`config.mk`:
```
export PLATFORM = ihp-sg13g2
export DESIGN_NAME = qspi_bus_arbiter
export DESIGN_NICKNAME = d
export VERILOG_FILES = /design/src/rtl/qspi_bus_arbiter.sv
export SDC_FILE = /design/constraint.sdc
export NUM_CORES = 1
export LEC_CHECK = 0
export ABC_CLOCK_PERIOD_IN_PS = 3200
export BUFFER_PORTS_ARGS = -buffer_cell sg13g2_buf_2
export CORE_MARGIN = 17
export CORE_UTILIZATION = 35
export DETAILED_ROUTE_END_ITERATION = 8
export SKIP_CTS_REPAIR_TIMING = 1
export SLEW_MARGIN = 30
export SYNTH_ARGS = -nofsm -noshare
export SYNTH_HDL_FRONTEND = slang
export SYNTH_SLANG_ARGS = --single-unit
```
`constraint.sdc`:
```
create_clock -name clk -period 3.2 [get_ports clk]
set_input_delay 0.32 -clock clk [delete_from_list [all_inputs] [get_ports clk]]
set_output_delay 0.32 -clock clk [all_outputs]
set_load 0.02 [all_outputs]
```
`src/rtl/qspi_bus_arbiter.sv`:
```
// Shared QSPI bus sequencer: round-robin between fetch and load/store ports,
// serialising command, address, dummy and data nibbles to flash / RAM A / RAM B.
//
// state   | meaning
// IDLE    | no select asserted, arbitrating
// CMD     | 2 command nibbles, high first
// ADDR    | 6 address nibbles, MSB first
// DUMMY   | read turnaround nibbles, bus released
// DATA    | 2 nibbles per byte, addr+0 first
// DONE    | select released, ready pulse follows
module qspi_bus_arbiter #(
  parameter int         FLASH_DUMMY = 4,
  parameter int         RAM_DUMMY   = 6,
  parameter logic [7:0] CMD_READ    = 8'hEB,
  parameter logic [7:0] CMD_WRITE   = 8'h38
) (
  input  logic        clk,
  input  logic        rst_n,
  input  logic        instr_req,
  input  logic [24:0] instr_addr,
  output logic        instr_ready,
  output logic [31:0] instr_data,
  input  logic        data_req,
  input  logic        data_we,
  input  logic [1:0]  data_size,
  input  logic [24:0] data_addr,
  input  logic [31:0] data_wdata,
  output logic        data_ready,
  output logic [31:0] data_rdata,
  input  logic [3:0]  spi_data_in,
  output logic [3:0]  spi_data_out,
  output logic [3:0]  spi_data_oe,
  output logic        spi_clk_out,
  output logic        spi_flash_select,
  output logic        spi_ram_a_select,
  output logic        spi_ram_b_select,
  output logic        busy
);

  typedef enum logic [2:0] {S_IDLE, S_CMD, S_ADDR, S_DUMMY, S_DATA, S_DONE} state_t;

  localparam logic [4:0] FLASH_DUMMY_N = 5'(FLASH_DUMMY);
  localparam logic [4:0] RAM_DUMMY_N   = 5'(RAM_DUMMY);

  state_t      state, nxt_state;
  logic [4:0]  cnt, nxt_cnt;
  logic        phase;
  logic        last_instr;
  logic        lat_instr, lat_we;
  logic [2:0]  lat_nbytes;
  logic [24:0] lat_addr;
  logic [31:0] lat_wdata;
  logic [31:0] rx;

  logic        d_ok, i_ok, pick_instr;
  logic [24:0] g_addr;
  logic        g_we;
  logic [7:0]  g_cmd;
  logic [23:0] bus_addr;
  logic [4:0]  dummy_n, data_last;
  logic [7:0]  cmd_byte;
  logic [3:0]  nib_val;
  logic        nib_drive;

  assign busy = (state != S_IDLE);

  // A port whose ready is showing still holds req for this cycle; skip it.
  always_comb begin
    d_ok       = data_req & ~data_ready;
    i_ok       = instr_req & ~instr_ready;
    pick_instr = i_ok & (~d_ok | ~last_instr);
    g_addr     = pick_instr ? instr_addr : data_addr;
    g_we       = ~pick_instr & data_we;
    g_cmd      = g_we ? CMD_WRITE : CMD_READ;
  end

  always_comb begin
    bus_addr  = lat_addr[24] ? {1'b0, lat_addr[22:0]} : lat_addr[23:0];
    dummy_n   = lat_addr[24] ? RAM_DUMMY_N : FLASH_DUMMY_N;
    data_last = {1'b0, lat_nbytes, 1'b0} - 5'd1;
    cmd_byte  = lat_we ? CMD_WRITE : CMD_READ;
  end

  always_comb begin
    nxt_state = state;
    nxt_cnt   = cnt + 5'd1;
    case (state)
      S_CMD: if (cnt == 5'd1) begin
        nxt_state = S_ADDR;
        nxt_cnt   = '0;
      end
      S_ADDR: if (cnt == 5'd5) begin
        nxt_state = (lat_we || dummy_n == 5'd0) ? S_DATA : S_DUMMY;
        nxt_cnt   = '0;
      end
      S_DUMMY: if (cnt == dummy_n - 5'd1) begin
        nxt_state = S_DATA;
        nxt_cnt   = '0;
      end
      S_DATA: if (cnt == data_last) begin
        nxt_state = S_DONE;
        nxt_cnt   = '0;
      end
      default: ;
    endcase
  end

  always_comb begin
    nib_val   = 4'h0;
    nib_drive = 1'b0;
    case (nxt_state)
      S_CMD: begin
        nib_val   = nxt_cnt[0] ? cmd_byte[3:0] : cmd_byte[7:4];
        nib_drive = 1'b1;
      end
      S_ADDR: begin
        nib_val   = 4'(bus_addr >> (5'd20 - {nxt_cnt[2:0], 2'b00}));
        nib_drive = 1'b1;
      end
      S_DATA: if (lat_we) begin
        nib_val   = lat_wdata[{nxt_cnt[2:1], ~nxt_cnt[0], 2'b00} +: 4];
        nib_drive = 1'b1;
      end
      default: ;
    endcase
  end

  always_ff @(posedge clk) begin
    if (!rst_n) begin
      state            <= S_IDLE;
      cnt              <= '0;
      phase            <= 1'b0;
      last_instr       <= 1'b1;
      lat_instr        <= 1'b0;
      lat_we           <= 1'b0;
      lat_nbytes       <= '0;
      lat_addr         <= '0;
      lat_wdata        <= '0;
      rx               <= '0;
      instr_ready      <= 1'b0;
      instr_data       <= '0;
      data_ready       <= 1'b0;
      data_rdata       <= '0;
      spi_data_out     <= '0;
      spi_data_oe      <= '0;
      spi_clk_out      <= 1'b0;
      spi_flash_select <= 1'b1;
      spi_ram_a_select <= 1'b1;
      spi_ram_b_select <= 1'b1;
    end else begin
      instr_ready <= 1'b0;
      data_ready  <= 1'b0;
      case (state)
        S_IDLE: if (d_ok || i_ok) begin
          last_instr <= pick_instr;
          lat_instr  <= pick_instr;
          lat_addr   <= g_addr;
          lat_we     <= g_we;
          lat_wdata  <= data_wdata;
          lat_nbytes <= (pick_instr || data_size[1]) ? 3'd4 :
                        (data_size[0] ? 3'd2 : 3'd1);
          rx         <= '0;
          cnt        <= '0;
          phase      <= 1'b0;
          if (g_we && !g_addr[24]) begin
            state <= S_DONE;
          end else begin
            state            <= S_CMD;
            spi_flash_select <= g_addr[24];
            spi_ram_a_select <= ~(g_addr[24] & ~g_addr[23]);
            spi_ram_b_select <= ~(g_addr[24] & g_addr[23]);
            spi_data_out     <= g_cmd[7:4];
            spi_data_oe      <= 4'hF;
            spi_clk_out      <= 1'b0;
          end
        end
        S_DONE: begin
          state <= S_IDLE;
          if (lat_instr) begin
            instr_ready <= 1'b1;
            instr_data  <= rx;
          end else begin
            data_ready <= 1'b1;
            if (!lat_we) data_rdata <= rx;
          end
        end
        default: begin
          if (!phase) begin
            phase       <= 1'b1;
            spi_clk_out <= 1'b1;
          end else begin
            phase       <= 1'b0;
            spi_clk_out <= 1'b0;
            if (state == S_DATA && !lat_we)
              rx[{cnt[2:1], ~cnt[0], 2'b00} +: 4] <= spi_data_in;
            state <= nxt_state;
            cnt   <= nxt_cnt;
            if (nxt_state == S_DONE) begin
              spi_flash_select <= 1'b1;
              spi_ram_a_select <= 1'b1;
              spi_ram_b_select <= 1'b1;
              spi_data_out     <= '0;
              spi_data_oe      <= '0;
            end else begin
              spi_data_out <= nib_val;
              spi_data_oe  <= nib_drive ? 4'hF : 4'h0;
            end
          end
        end
      endcase
    end
  end

endmodule

```
Word level (Yosys, flattened, before mapping)
Index checks and enable logic that the tools add are counted.

Output and inout port bits: 79. Bits in registers: 182. Logic and storage cells: 155.

Shift operators: 4. Add/sub/neg operators: 5. Eq/ne operators: 15. Bitwise operators: 20. Muxes and demuxes: 65. Reduce and logical (&&, ||, !) cells: 26.

Operators with widths (count): 32-bit two-way mux (3); 32-bit one-hot mux with 2 select lines (1); 4-bit two-way mux (11); 32-bit bitwise mux (1); 4-bit by 7-bit variable shift with 32-bit output, first input constant (1); 32-bit by 6-bit variable part select with 4-bit output (1); 4-bit by 7-bit variable part select with 32-bit output (1); 5-bit two-way mux (6); 3-bit two-way mux (9); 25-bit two-way mux (1); 24-bit two-way mux (1); 24-bit by 5-bit right shift with 4-bit output (1); 5-bit one-hot mux with 4 select lines (1); 8-bit two-way mux (2); 4-bit one-hot mux with 2 select lines (2); 1-bit two-way mux (15); 1-bit NOT (13); 3-bit == test, second input constant (4); 1-bit one-hot mux with 2 select lines (6); 3-bit one-hot mux with 4 select lines (1); 4-bit one-hot mux with 3 select lines (1); 5-bit == test (2); 5-bit one-hot mux with 2 select lines (1); 2-bit AND reduction (5); 25 further kinds (45).

Logic depth before layout (Yosys ltp)
Gate-level depths: netlist (run 1).

Word-level depth: 13. Gate-level depth with buffers: 13.

Least setup slack after synthesis (run 1)
OpenSTA, ideal clock, no wires.

Path kind: register to register. From: register cnt[2]. To: register spi_data_out[0]. Setup slack: 1685 ps. Period minus slack after synthesis: 1515 ps. Data required time: 3077 ps. Stages on the path, launching flop included: 13. Data arrival time: 1392 ps. Path through: dfrbpq_1 -> buf_8 -> xnor2_1 -> mux2_1 -> and4_1 -> buf_4 -> and2_1 -> buf_4 -> or4_1 -> buf_2 -> nor4_1 -> o21ai_1 -> a21oi_1.

Cells in the longest elaborated chain, start to end: 10.

RTL lines: start: declaration (RTL line 46) `logic [4:0] cnt, nxt_cnt;`; start signal: assignment (RTL line 197) `cnt <= nxt_cnt;`; branches (longest 7 deep; another with 5-bit by 1-bit adder with 5-bit output); 4-bit two-way mux (*) (RTL line 198) `if (nxt_state == S_DONE) begin`; 4-bit two-way mux (*) (RTL line 188) `if (!phase) begin`; 4-bit one-hot mux with 2 select lines (*) (RTL line 153) `case (state)`; end signal: assignment (RTL line 172) `spi_data_out <= g_cmd[7:4];`; end signal: assignment (RTL line 205) `spi_data_out <= nib_val;`; end: declaration (RTL line 31) `output logic [3:0] spi_data_out,`.

Every way passes the cells marked *. The select of a mux whose other input is x is not followed. A chain may end at the register's enable or synchronous reset.

Final worst setup path (run 1)
From: register state[1]. To: register spi_data_out[1].

Cells in the longest elaborated chain, start to end: 9.

RTL lines: start: declaration (RTL line 45) `state_t state, nxt_state;`; start signal: assignment (RTL line 196) `state <= nxt_state;`; branches (longest 9 deep; another with 5-bit subtractor).

Several ways; the timed one is not identified. The select of a mux whose other input is x is not followed.

==> run_results.csv, run 1 <==
group,metric,value,unit
power,ir_drop,6260,uV
die,die_w,255,um
die,fp.dieArea,64900,um^2
power,combPwrFrac,21.7,%
synthesis,synth-xor-area-share,0.170,%
sta,max_freq,462,MHz
clocking,htreeDepth,5,
min_path,hp-class,"in -> reg",
power,p_int,5.67,mW
critical_path,startpoint,"state[1]$_SDFFE_PN0P_",
critical_path,cp-end-kind,"flop",
critical_path,r2r_cells,11,
power,total_leakage_power,1730,nW
synthesis,synth_comb_area_leader,"simple AND/OR/NAND/NOR gates",
critical_path,cp.required,3.44,ns
placement,gp_congestion,0.542,
clocking,cts_buffers,49,
die,floorplan.initialDensity,35.9,%
route,drtIter0Drc,324,
sta,fin_crit,2.16,ns
die,num_io_pins,172,
finish,final_nets,1511,
route,vias,7752,
power,swShare,23.2,%
global_route,overflow,0,
die,rows,57,
critical_path,crit_fanout,8,
route,wl_per_cell,25.3,um
synthesis,synth_area_leader_cell,"dfrbpq_1",
critical_path,criticalPathCategory,"reg -> reg",
finish,seqCellArea,8770,um^2
critical_path,arrival,2.41,ns
clocking,clkTransAtPathRegs,0.03,ns
sta,slew_headroom,69.6,%
clocking,clockBufferDepth,3,
synthesis,synth_area_leaders,"dfrbpq_1 51%, mux2_1 7.1%, a21oi_1 6.5%",
global_route,antenna_found_initial,0,
critical_path,cp_slowest_cell,"a221oi_1",
placement,dp_hpwl,28600,um
clocking,cts-root-buf,"buf_8",
global_route,grt_pass1_wl,55300,um
global_route,grt_usage,7.29,%
critical_path,r2r_end,"spi_data_out[1]$_SDFFE_PN0P_",
sta,fin_crit_sh,67.6,%
route,viasPerCell,5.42,
route,firstDrtPassIters,4,
synthesis,synth-seq-area-share,51.5,%
min_path,worstHoldEndpoint,"lat_wdata[7]$_SDFFE_PN0P_",
route,drtAntennaViolNets,0,
synthesis,ys.flop_type,"dfrbpq_1",
outcome,status,"complete, but fails checks",
placement,portBuffers,171,
min_path,whs_path_depth,2,
finish,drive_gt1_share,16.0,%
route,wl,36200,um
synthesis,yosysWarnings,1,
power,p_seq_share,48.1,%
outcome,violations,"max-fanout violations",
power,fin_total_pwr,7.39,mW
clocking,cts_tree,"built",
sta,finalSetupTns,0,ns
synthesis,synth.top_cell.area_share,51.5,%
sta,maxSlewViolCount,0,
synthesis,synthMuxAreaShare,8.25,%
sta,drv_fanout,1,
synthesis,syn_inst,1026,
global_route,grt_max_degree,17,
finish,diodes,0,
synthesis,mappedNetlistArea,17000,um^2
finish,multi_input_area,7290,um^2
critical_path,cp-start-kind,"flop",
clocking,clock_latency,0.37,ns
sta,worst_slew_pin_slew,0.763,ns
power,p_per_area,348,nW/um^2
critical_path,r2r-start,"state[1]$_SDFFE_PN0P_",
sta,finalHoldViolCount,0,
route,drc,0,
power,p_clk_share,30.1,%
power,power.switching,1.72,mW
synthesis,syn_avg_cell_area,16.6,um^2
synthesis,synth-simple-area-share,24.3,%
die,die_h,255,um
synthesis,ys_ff_latch,179,
synthesis,synth_compound_area_share,10.1,%
min_path,hold_start,"rst_n",
critical_path,path_cells,"buf_1 > buf_1 > inv_1 > a22oi_1 > a221oi_1 > a221oi_1 > buf_1 > mux2_1 > a21oi_1 > nand4_1 > a21oi_1",
global_route,grt_pass1_vias,8122,
job,drv_cap,0,
finish,syn_to_final_growth,24.7,%
clocking,cts_sinks,179,
sta,clock_skew,0.00595,ns
sta,setup_viol_count_final,0,
die,fp.coreArea,47500,um^2
finish,fillers,2894,
critical_path,rrSetupSlack,1.04,ns
critical_path,cpPeakStageDelay,0.35,ns
die,tapcell.inserted,0,
critical_path,cpMostUsedCell,"buf_1",
synthesis,ys_types,34,
sta,rsz0062_at_grt,"false",
==> Yosys cell counts (27+ instances only) <==
master	number
dfrbpq_1	179
a21oi_1	123
nand2_1	121
nand2b_1	82
buf_1	70
mux2_1	67
nor2_1	64
nand3_1	45
and2_1	43
nor2b_1	40
nor3_1	38
o21ai_1	27
==> worst max-delay path, delay by kind of cell (launching register included) <==
family,cells,cell delay (ns)
buffers and inverters,4,0.67
flip-flops,1,0.24
AO/OA/AOI/OAI,5,0.80
multiplexers,1,0.21
AND/OR/NAND/NOR,1,0.12
==> placed cells by master (no fill, tap or decap), types with 5 or more instances in the layout <==
cell type,instances
mux2_1,67
buf_8,33
o21ai_1,27
inv_1,31
tiehi,179
a22oi_1,9
nor2_1,64
nand2b_1,82
buf_16,16
nand2_1,121
nor4_1,6
a21oi_1,123
nor2b_1,40
nand3b_1,5
dfrbpq_1,179
a221oi_1,12
mux4_1,5
buf_2,173
and3_1,6
nand3_1,45
buf_1,88
and2_1,43
a21o_1,7
nand4_1,7
nor3_1,38
==> how the worst max path moves through the flow <==
stage / end / slack, ns / depth (start not counted)
final: spi_data_out[1]$_SDFFE_PN0P_ / 1.04 / 11
after CTS: spi_data_out[1]$_SDFFE_PN0P_ / 1.05 / 11
after global routing: spi_data_out[1]$_SDFFE_PN0P_ / 0.82 / 11
after floorplan: spi_data_out[0]$_SDFFE_PN0P_ / 1.68 / 12
after detailed placement: spi_data_out[1]$_SDFFE_PN0P_ / 1.07 / 11
after global placement: spi_data_out[1]$_SDFFE_PN0P_ / 1.12 / 11
==> stage by stage <==
step	cells	instance area (um^2)	utilization (%)	hold WS [ns]	setup WS (ns)
final	1429	21300	44.8	0.155	1.04
after CTS	1429	21300	44.8	0.126	1.05
after global placement	1367	19700	41.5	0.283	1.12
after detailed placement	1367	19700	41.5	0.281	1.07
after global routing	1429	21300	44.8	0.127	0.817
after floorplan	1204	18300	-	0.265	1.68
==> power by group through the flow <==
stage | Sequential, mW | Clock (mW) | Combinational (mW)
after global routing | 3.59 | 2.36 | 1.77
final | 3.56 | 2.23 | 1.61
after detailed placement | 3.59 | 0 | 1.60
after CTS | 3.56 | 2.26 | 1.61
after global placement | 3.59 | 0 | 1.58
after floorplan | 3.53 | 0 | 1.27
==> flip-flops by register name (all words and copies together) (netlist names) <==
| name | count |
|---|---|
| spi_data_oe | 1 |
| last_instr | 1 |
| rx | 32 |
| spi_ram_a_select | 1 |
| cnt | 5 |
| lat_nbytes | 3 |
| lat_we | 1 |
| phase | 1 |
| spi_clk_out | 1 |
| lat_instr | 1 |
| spi_data_out | 4 |
| instr_ready | 1 |
| spi_flash_select | 1 |
| lat_wdata | 32 |
| lat_addr | 25 |
| spi_ram_b_select | 1 |
| data_rdata | 32 |
| data_ready | 1 |
| state | 3 |
| instr_data | 32 |
==> layer usage <==
layer / up-vias / wire, um / global-route usage [%]
Metal5: - / 0 / 0
Metal1: 4224 / - / -
Metal3: 99 / 16300 / 12.1
Metal2: 3429 / 19100 / 17.4
Metal4: 0 / 815 / 0.173
==> cell type report <==
cell class	count	share of cell area, %
inverters	18	0.461
flip-flops and latches	179	41.3
multi-input cells	729	34.3
tie cells	179	6.11
clock inverters	13	0.333
clock buffers	49	7.08
repair buffers	262	10.5
==> logic make-up after synthesis <==
group | Yosys count
AND/OR/NAND/NOR | 477
flip-flops | 179
AO/OA/AOI/OAI | 178
buffers and inverters | 117
multiplexers | 72
XOR/XNOR | 2
other | 1
(Power assumes the default switching activity.)
==> run 2, diff against run 1 <==
ABC_CLOCK_PERIOD_IN_PS = 2200   (was 3200)
clock period = 2.2 ns   (was 3.2 ns; I/O delays follow)
==> run 2 against run 1 <==
The flow still finishes with violations (max-fanout violations). Register-to-register slack lost 0.86 ns. Worst hold slack worse by 0.075 ns. Clock skew up 0.0059 ns. First-iteration DRC count up 14%. Clock-buffer cell count is the same. Largest cell class unchanged. Non-clock buffer count increased by 16. Sequential share of layout area fell by 0.28 points. Critical endpoint is now spi_data_out[3]$_SDFFE_PN0P_. Fmax increased by 7.0%. Final area up 0.69%.
==> run_results.csv, run 2 (same netlist as run 1, synthesis figures left out) <==
group,metric,value,unit
outcome,status,"complete, but fails checks",
outcome,violations,"max-fanout violations",
sta,final.setup.worst_slack,0.177,ns
global_route,grt_usage,7.35,%
min_path,hp-class,"in -> reg",
placement,gp_congestion,0.545,
sta,fin_crit,2.02,ns
critical_path,cpPeakStageDelay,0.41,ns
global_route,overflow,0,
route,vias,7873,
placement,portBuffers,171,
sta,setup_viol_count_final,0,
power,p_per_area,506,nW/um^2
sta,clock_skew,0.0119,ns
critical_path,startpoint,"state[1]$_SDFFE_PN0P_",
power,total_leakage_power,1730,nW
global_route,antenna_found_initial,0,
job,drv_cap,0,
critical_path,cp-start-kind,"flop",
global_route,grt_pass1_wl,56000,um
placement,dpl_worst_slack,0.249,ns
finish,drive_gt1_share,16.1,%
route,viasPerCell,5.45,
global_route,grt_max_degree,17,
sta,worst_slew_pin_slew,0.690,ns
finish,final_nets,1527,
die,rows,57,
clocking,clkTransAtPathRegs,0.03,ns
sta,finalSetupTns,0,ns
route,wl_metal2,19500,um
die,floorplan.initialDensity,35.9,%
route,wl_metal4,491,um
finish,syn_to_final_growth,25.6,%
critical_path,rrSetupSlack,0.18,ns
sta,drv_fanout,1,
critical_path,cp_slowest_cell,"a221oi_1",
route,wl_per_cell,25.3,um
finish,fillers,2904,
route,firstDrtPassIters,4,
route,drtIter0Drc,368,
placement,dp_hpwl,29000,um
critical_path,arrival,2.27,ns
min_path,hold_start,"data_size[0]",
critical_path,criticalPathCategory,"reg -> reg",
critical_path,r2r_end,"spi_data_out[3]$_SDFFE_PN0P_",
die,num_io_pins,172,
clocking,clockBufferDepth,3,
clocking,cts_sinks,179,
die,die_w,255,um
clocking,cts_buffers,49,
critical_path,crit_fanout,8,
sta,fin_crit_sh,92.0,%
clocking,cts-root-buf,"buf_8",
sta,finalHoldViolCount,0,
global_route,grt_pass1_vias,8296,
critical_path,cp.required,2.45,ns
clocking,clock_latency,0.38,ns
route,drc,0,
route,wl,36500,um
sta,max_freq,494,MHz
critical_path,cp-end-kind,"flop",
die,fp.dieArea,64900,um^2
route,drtAntennaViolNets,0,
critical_path,cp_top_family,"compound AO/OA/AOI/OAI gates",
die,die_h,255,um
clocking,htreeDepth,5,
finish,layout_common_cells,"179 x dfrbpq_1, 179 x tiehi, 176 x buf_2, 123 x a21oi_1, 121 x nand2_1",
finish,final_util,45.1,%
critical_path,r2r_cells,10,
power,ir_drop,5850,uV
clocking,cts_tree,"built",
critical_path,cp_num_buf_inv,3,
route,dr_wl_metal3,16500,um
die,fp.coreArea,47500,um^2
die,tapcell.inserted,0,
finish,diodes,0,
sta,rsz0062_at_grt,"false",
sta,slew_headroom,72.5,%
critical_path,r2r-start,"state[1]$_SDFFE_PN0P_",
critical_path,path_cells,"buf_1 > inv_1 > a22oi_1 > a221oi_1 > a221oi_1 > buf_1 > mux4_1 > mux2_1 > nand2_1 > o21ai_1",
min_path,whs_path_depth,4,
min_path,worstHoldEndpoint,"lat_nbytes[0]$_SDFFE_PN0P_",
sta,maxSlewViolCount,0,
## run 2: worst max-delay path by stage
stage                                         to  cells past startpoint
CTS                 spi_data_out[3]$_SDFFE_PN0P_                     10
floorplan           spi_data_out[0]$_SDFFE_PN0P_                     12
global placement    spi_data_out[1]$_SDFFE_PN0P_                      9
global route        spi_data_out[1]$_SDFFE_PN0P_                     10
finish              spi_data_out[3]$_SDFFE_PN0P_                     10
detailed placement  spi_data_out[3]$_SDFFE_PN0P_                     10
## run 2: worst min-delay path: stages
cell and delay (ns):
buf_2 0.06, nor2_1 0.04, a22oi_1 0.06, nor2_1 0.04
## run 2: final cells by class
class	instances	area, um^2	share of cell area (%)
tie	179	1300	6.07
multi-input combinational	729	7290	34.1
sequential	179	8770	41.0
timing repair buffer	278	2370	11.1
clock inverter	13	70.8	0.331
clock buffer	49	1500	7.03
inverter	18	98.0	0.458
## run 2: metal layers
| metal | global-route usage, % | vias to the layer above | share of wire [%] |
|---|---|---|---|
| Metal1 | - | 4265 | - |
| Metal3 | 12.1 | 108 | 45 |
| Metal4 | 0 | 0 | 1.3 |
| Metal2 | 17.8 | 3500 | 53 |
| Metal5 | 0 | - | 0 |
## run 2: through the flow
stage	cells	hold WS, ns	power (mW)	instance area, um^2
3_5_place_dp	1383	0.288	7.60	19800
5_1_grt	1445	0.0584	11.3	21400
3_3_place_gp	1383	0.280	7.57	19800
6_report	1445	0.0804	10.8	21400
2_1_floorplan	1204	0.265	6.98	18300
4_1_cts	1445	0.0731	10.9	21400
## run 2: power by group
| part | switching [mW] | internal, mW |
|---|---|---|
| combinational | 1.26 | 1.13 |
| clock | 1.07 | 2.18 |
| sequential | 0.212 | 4.98 |
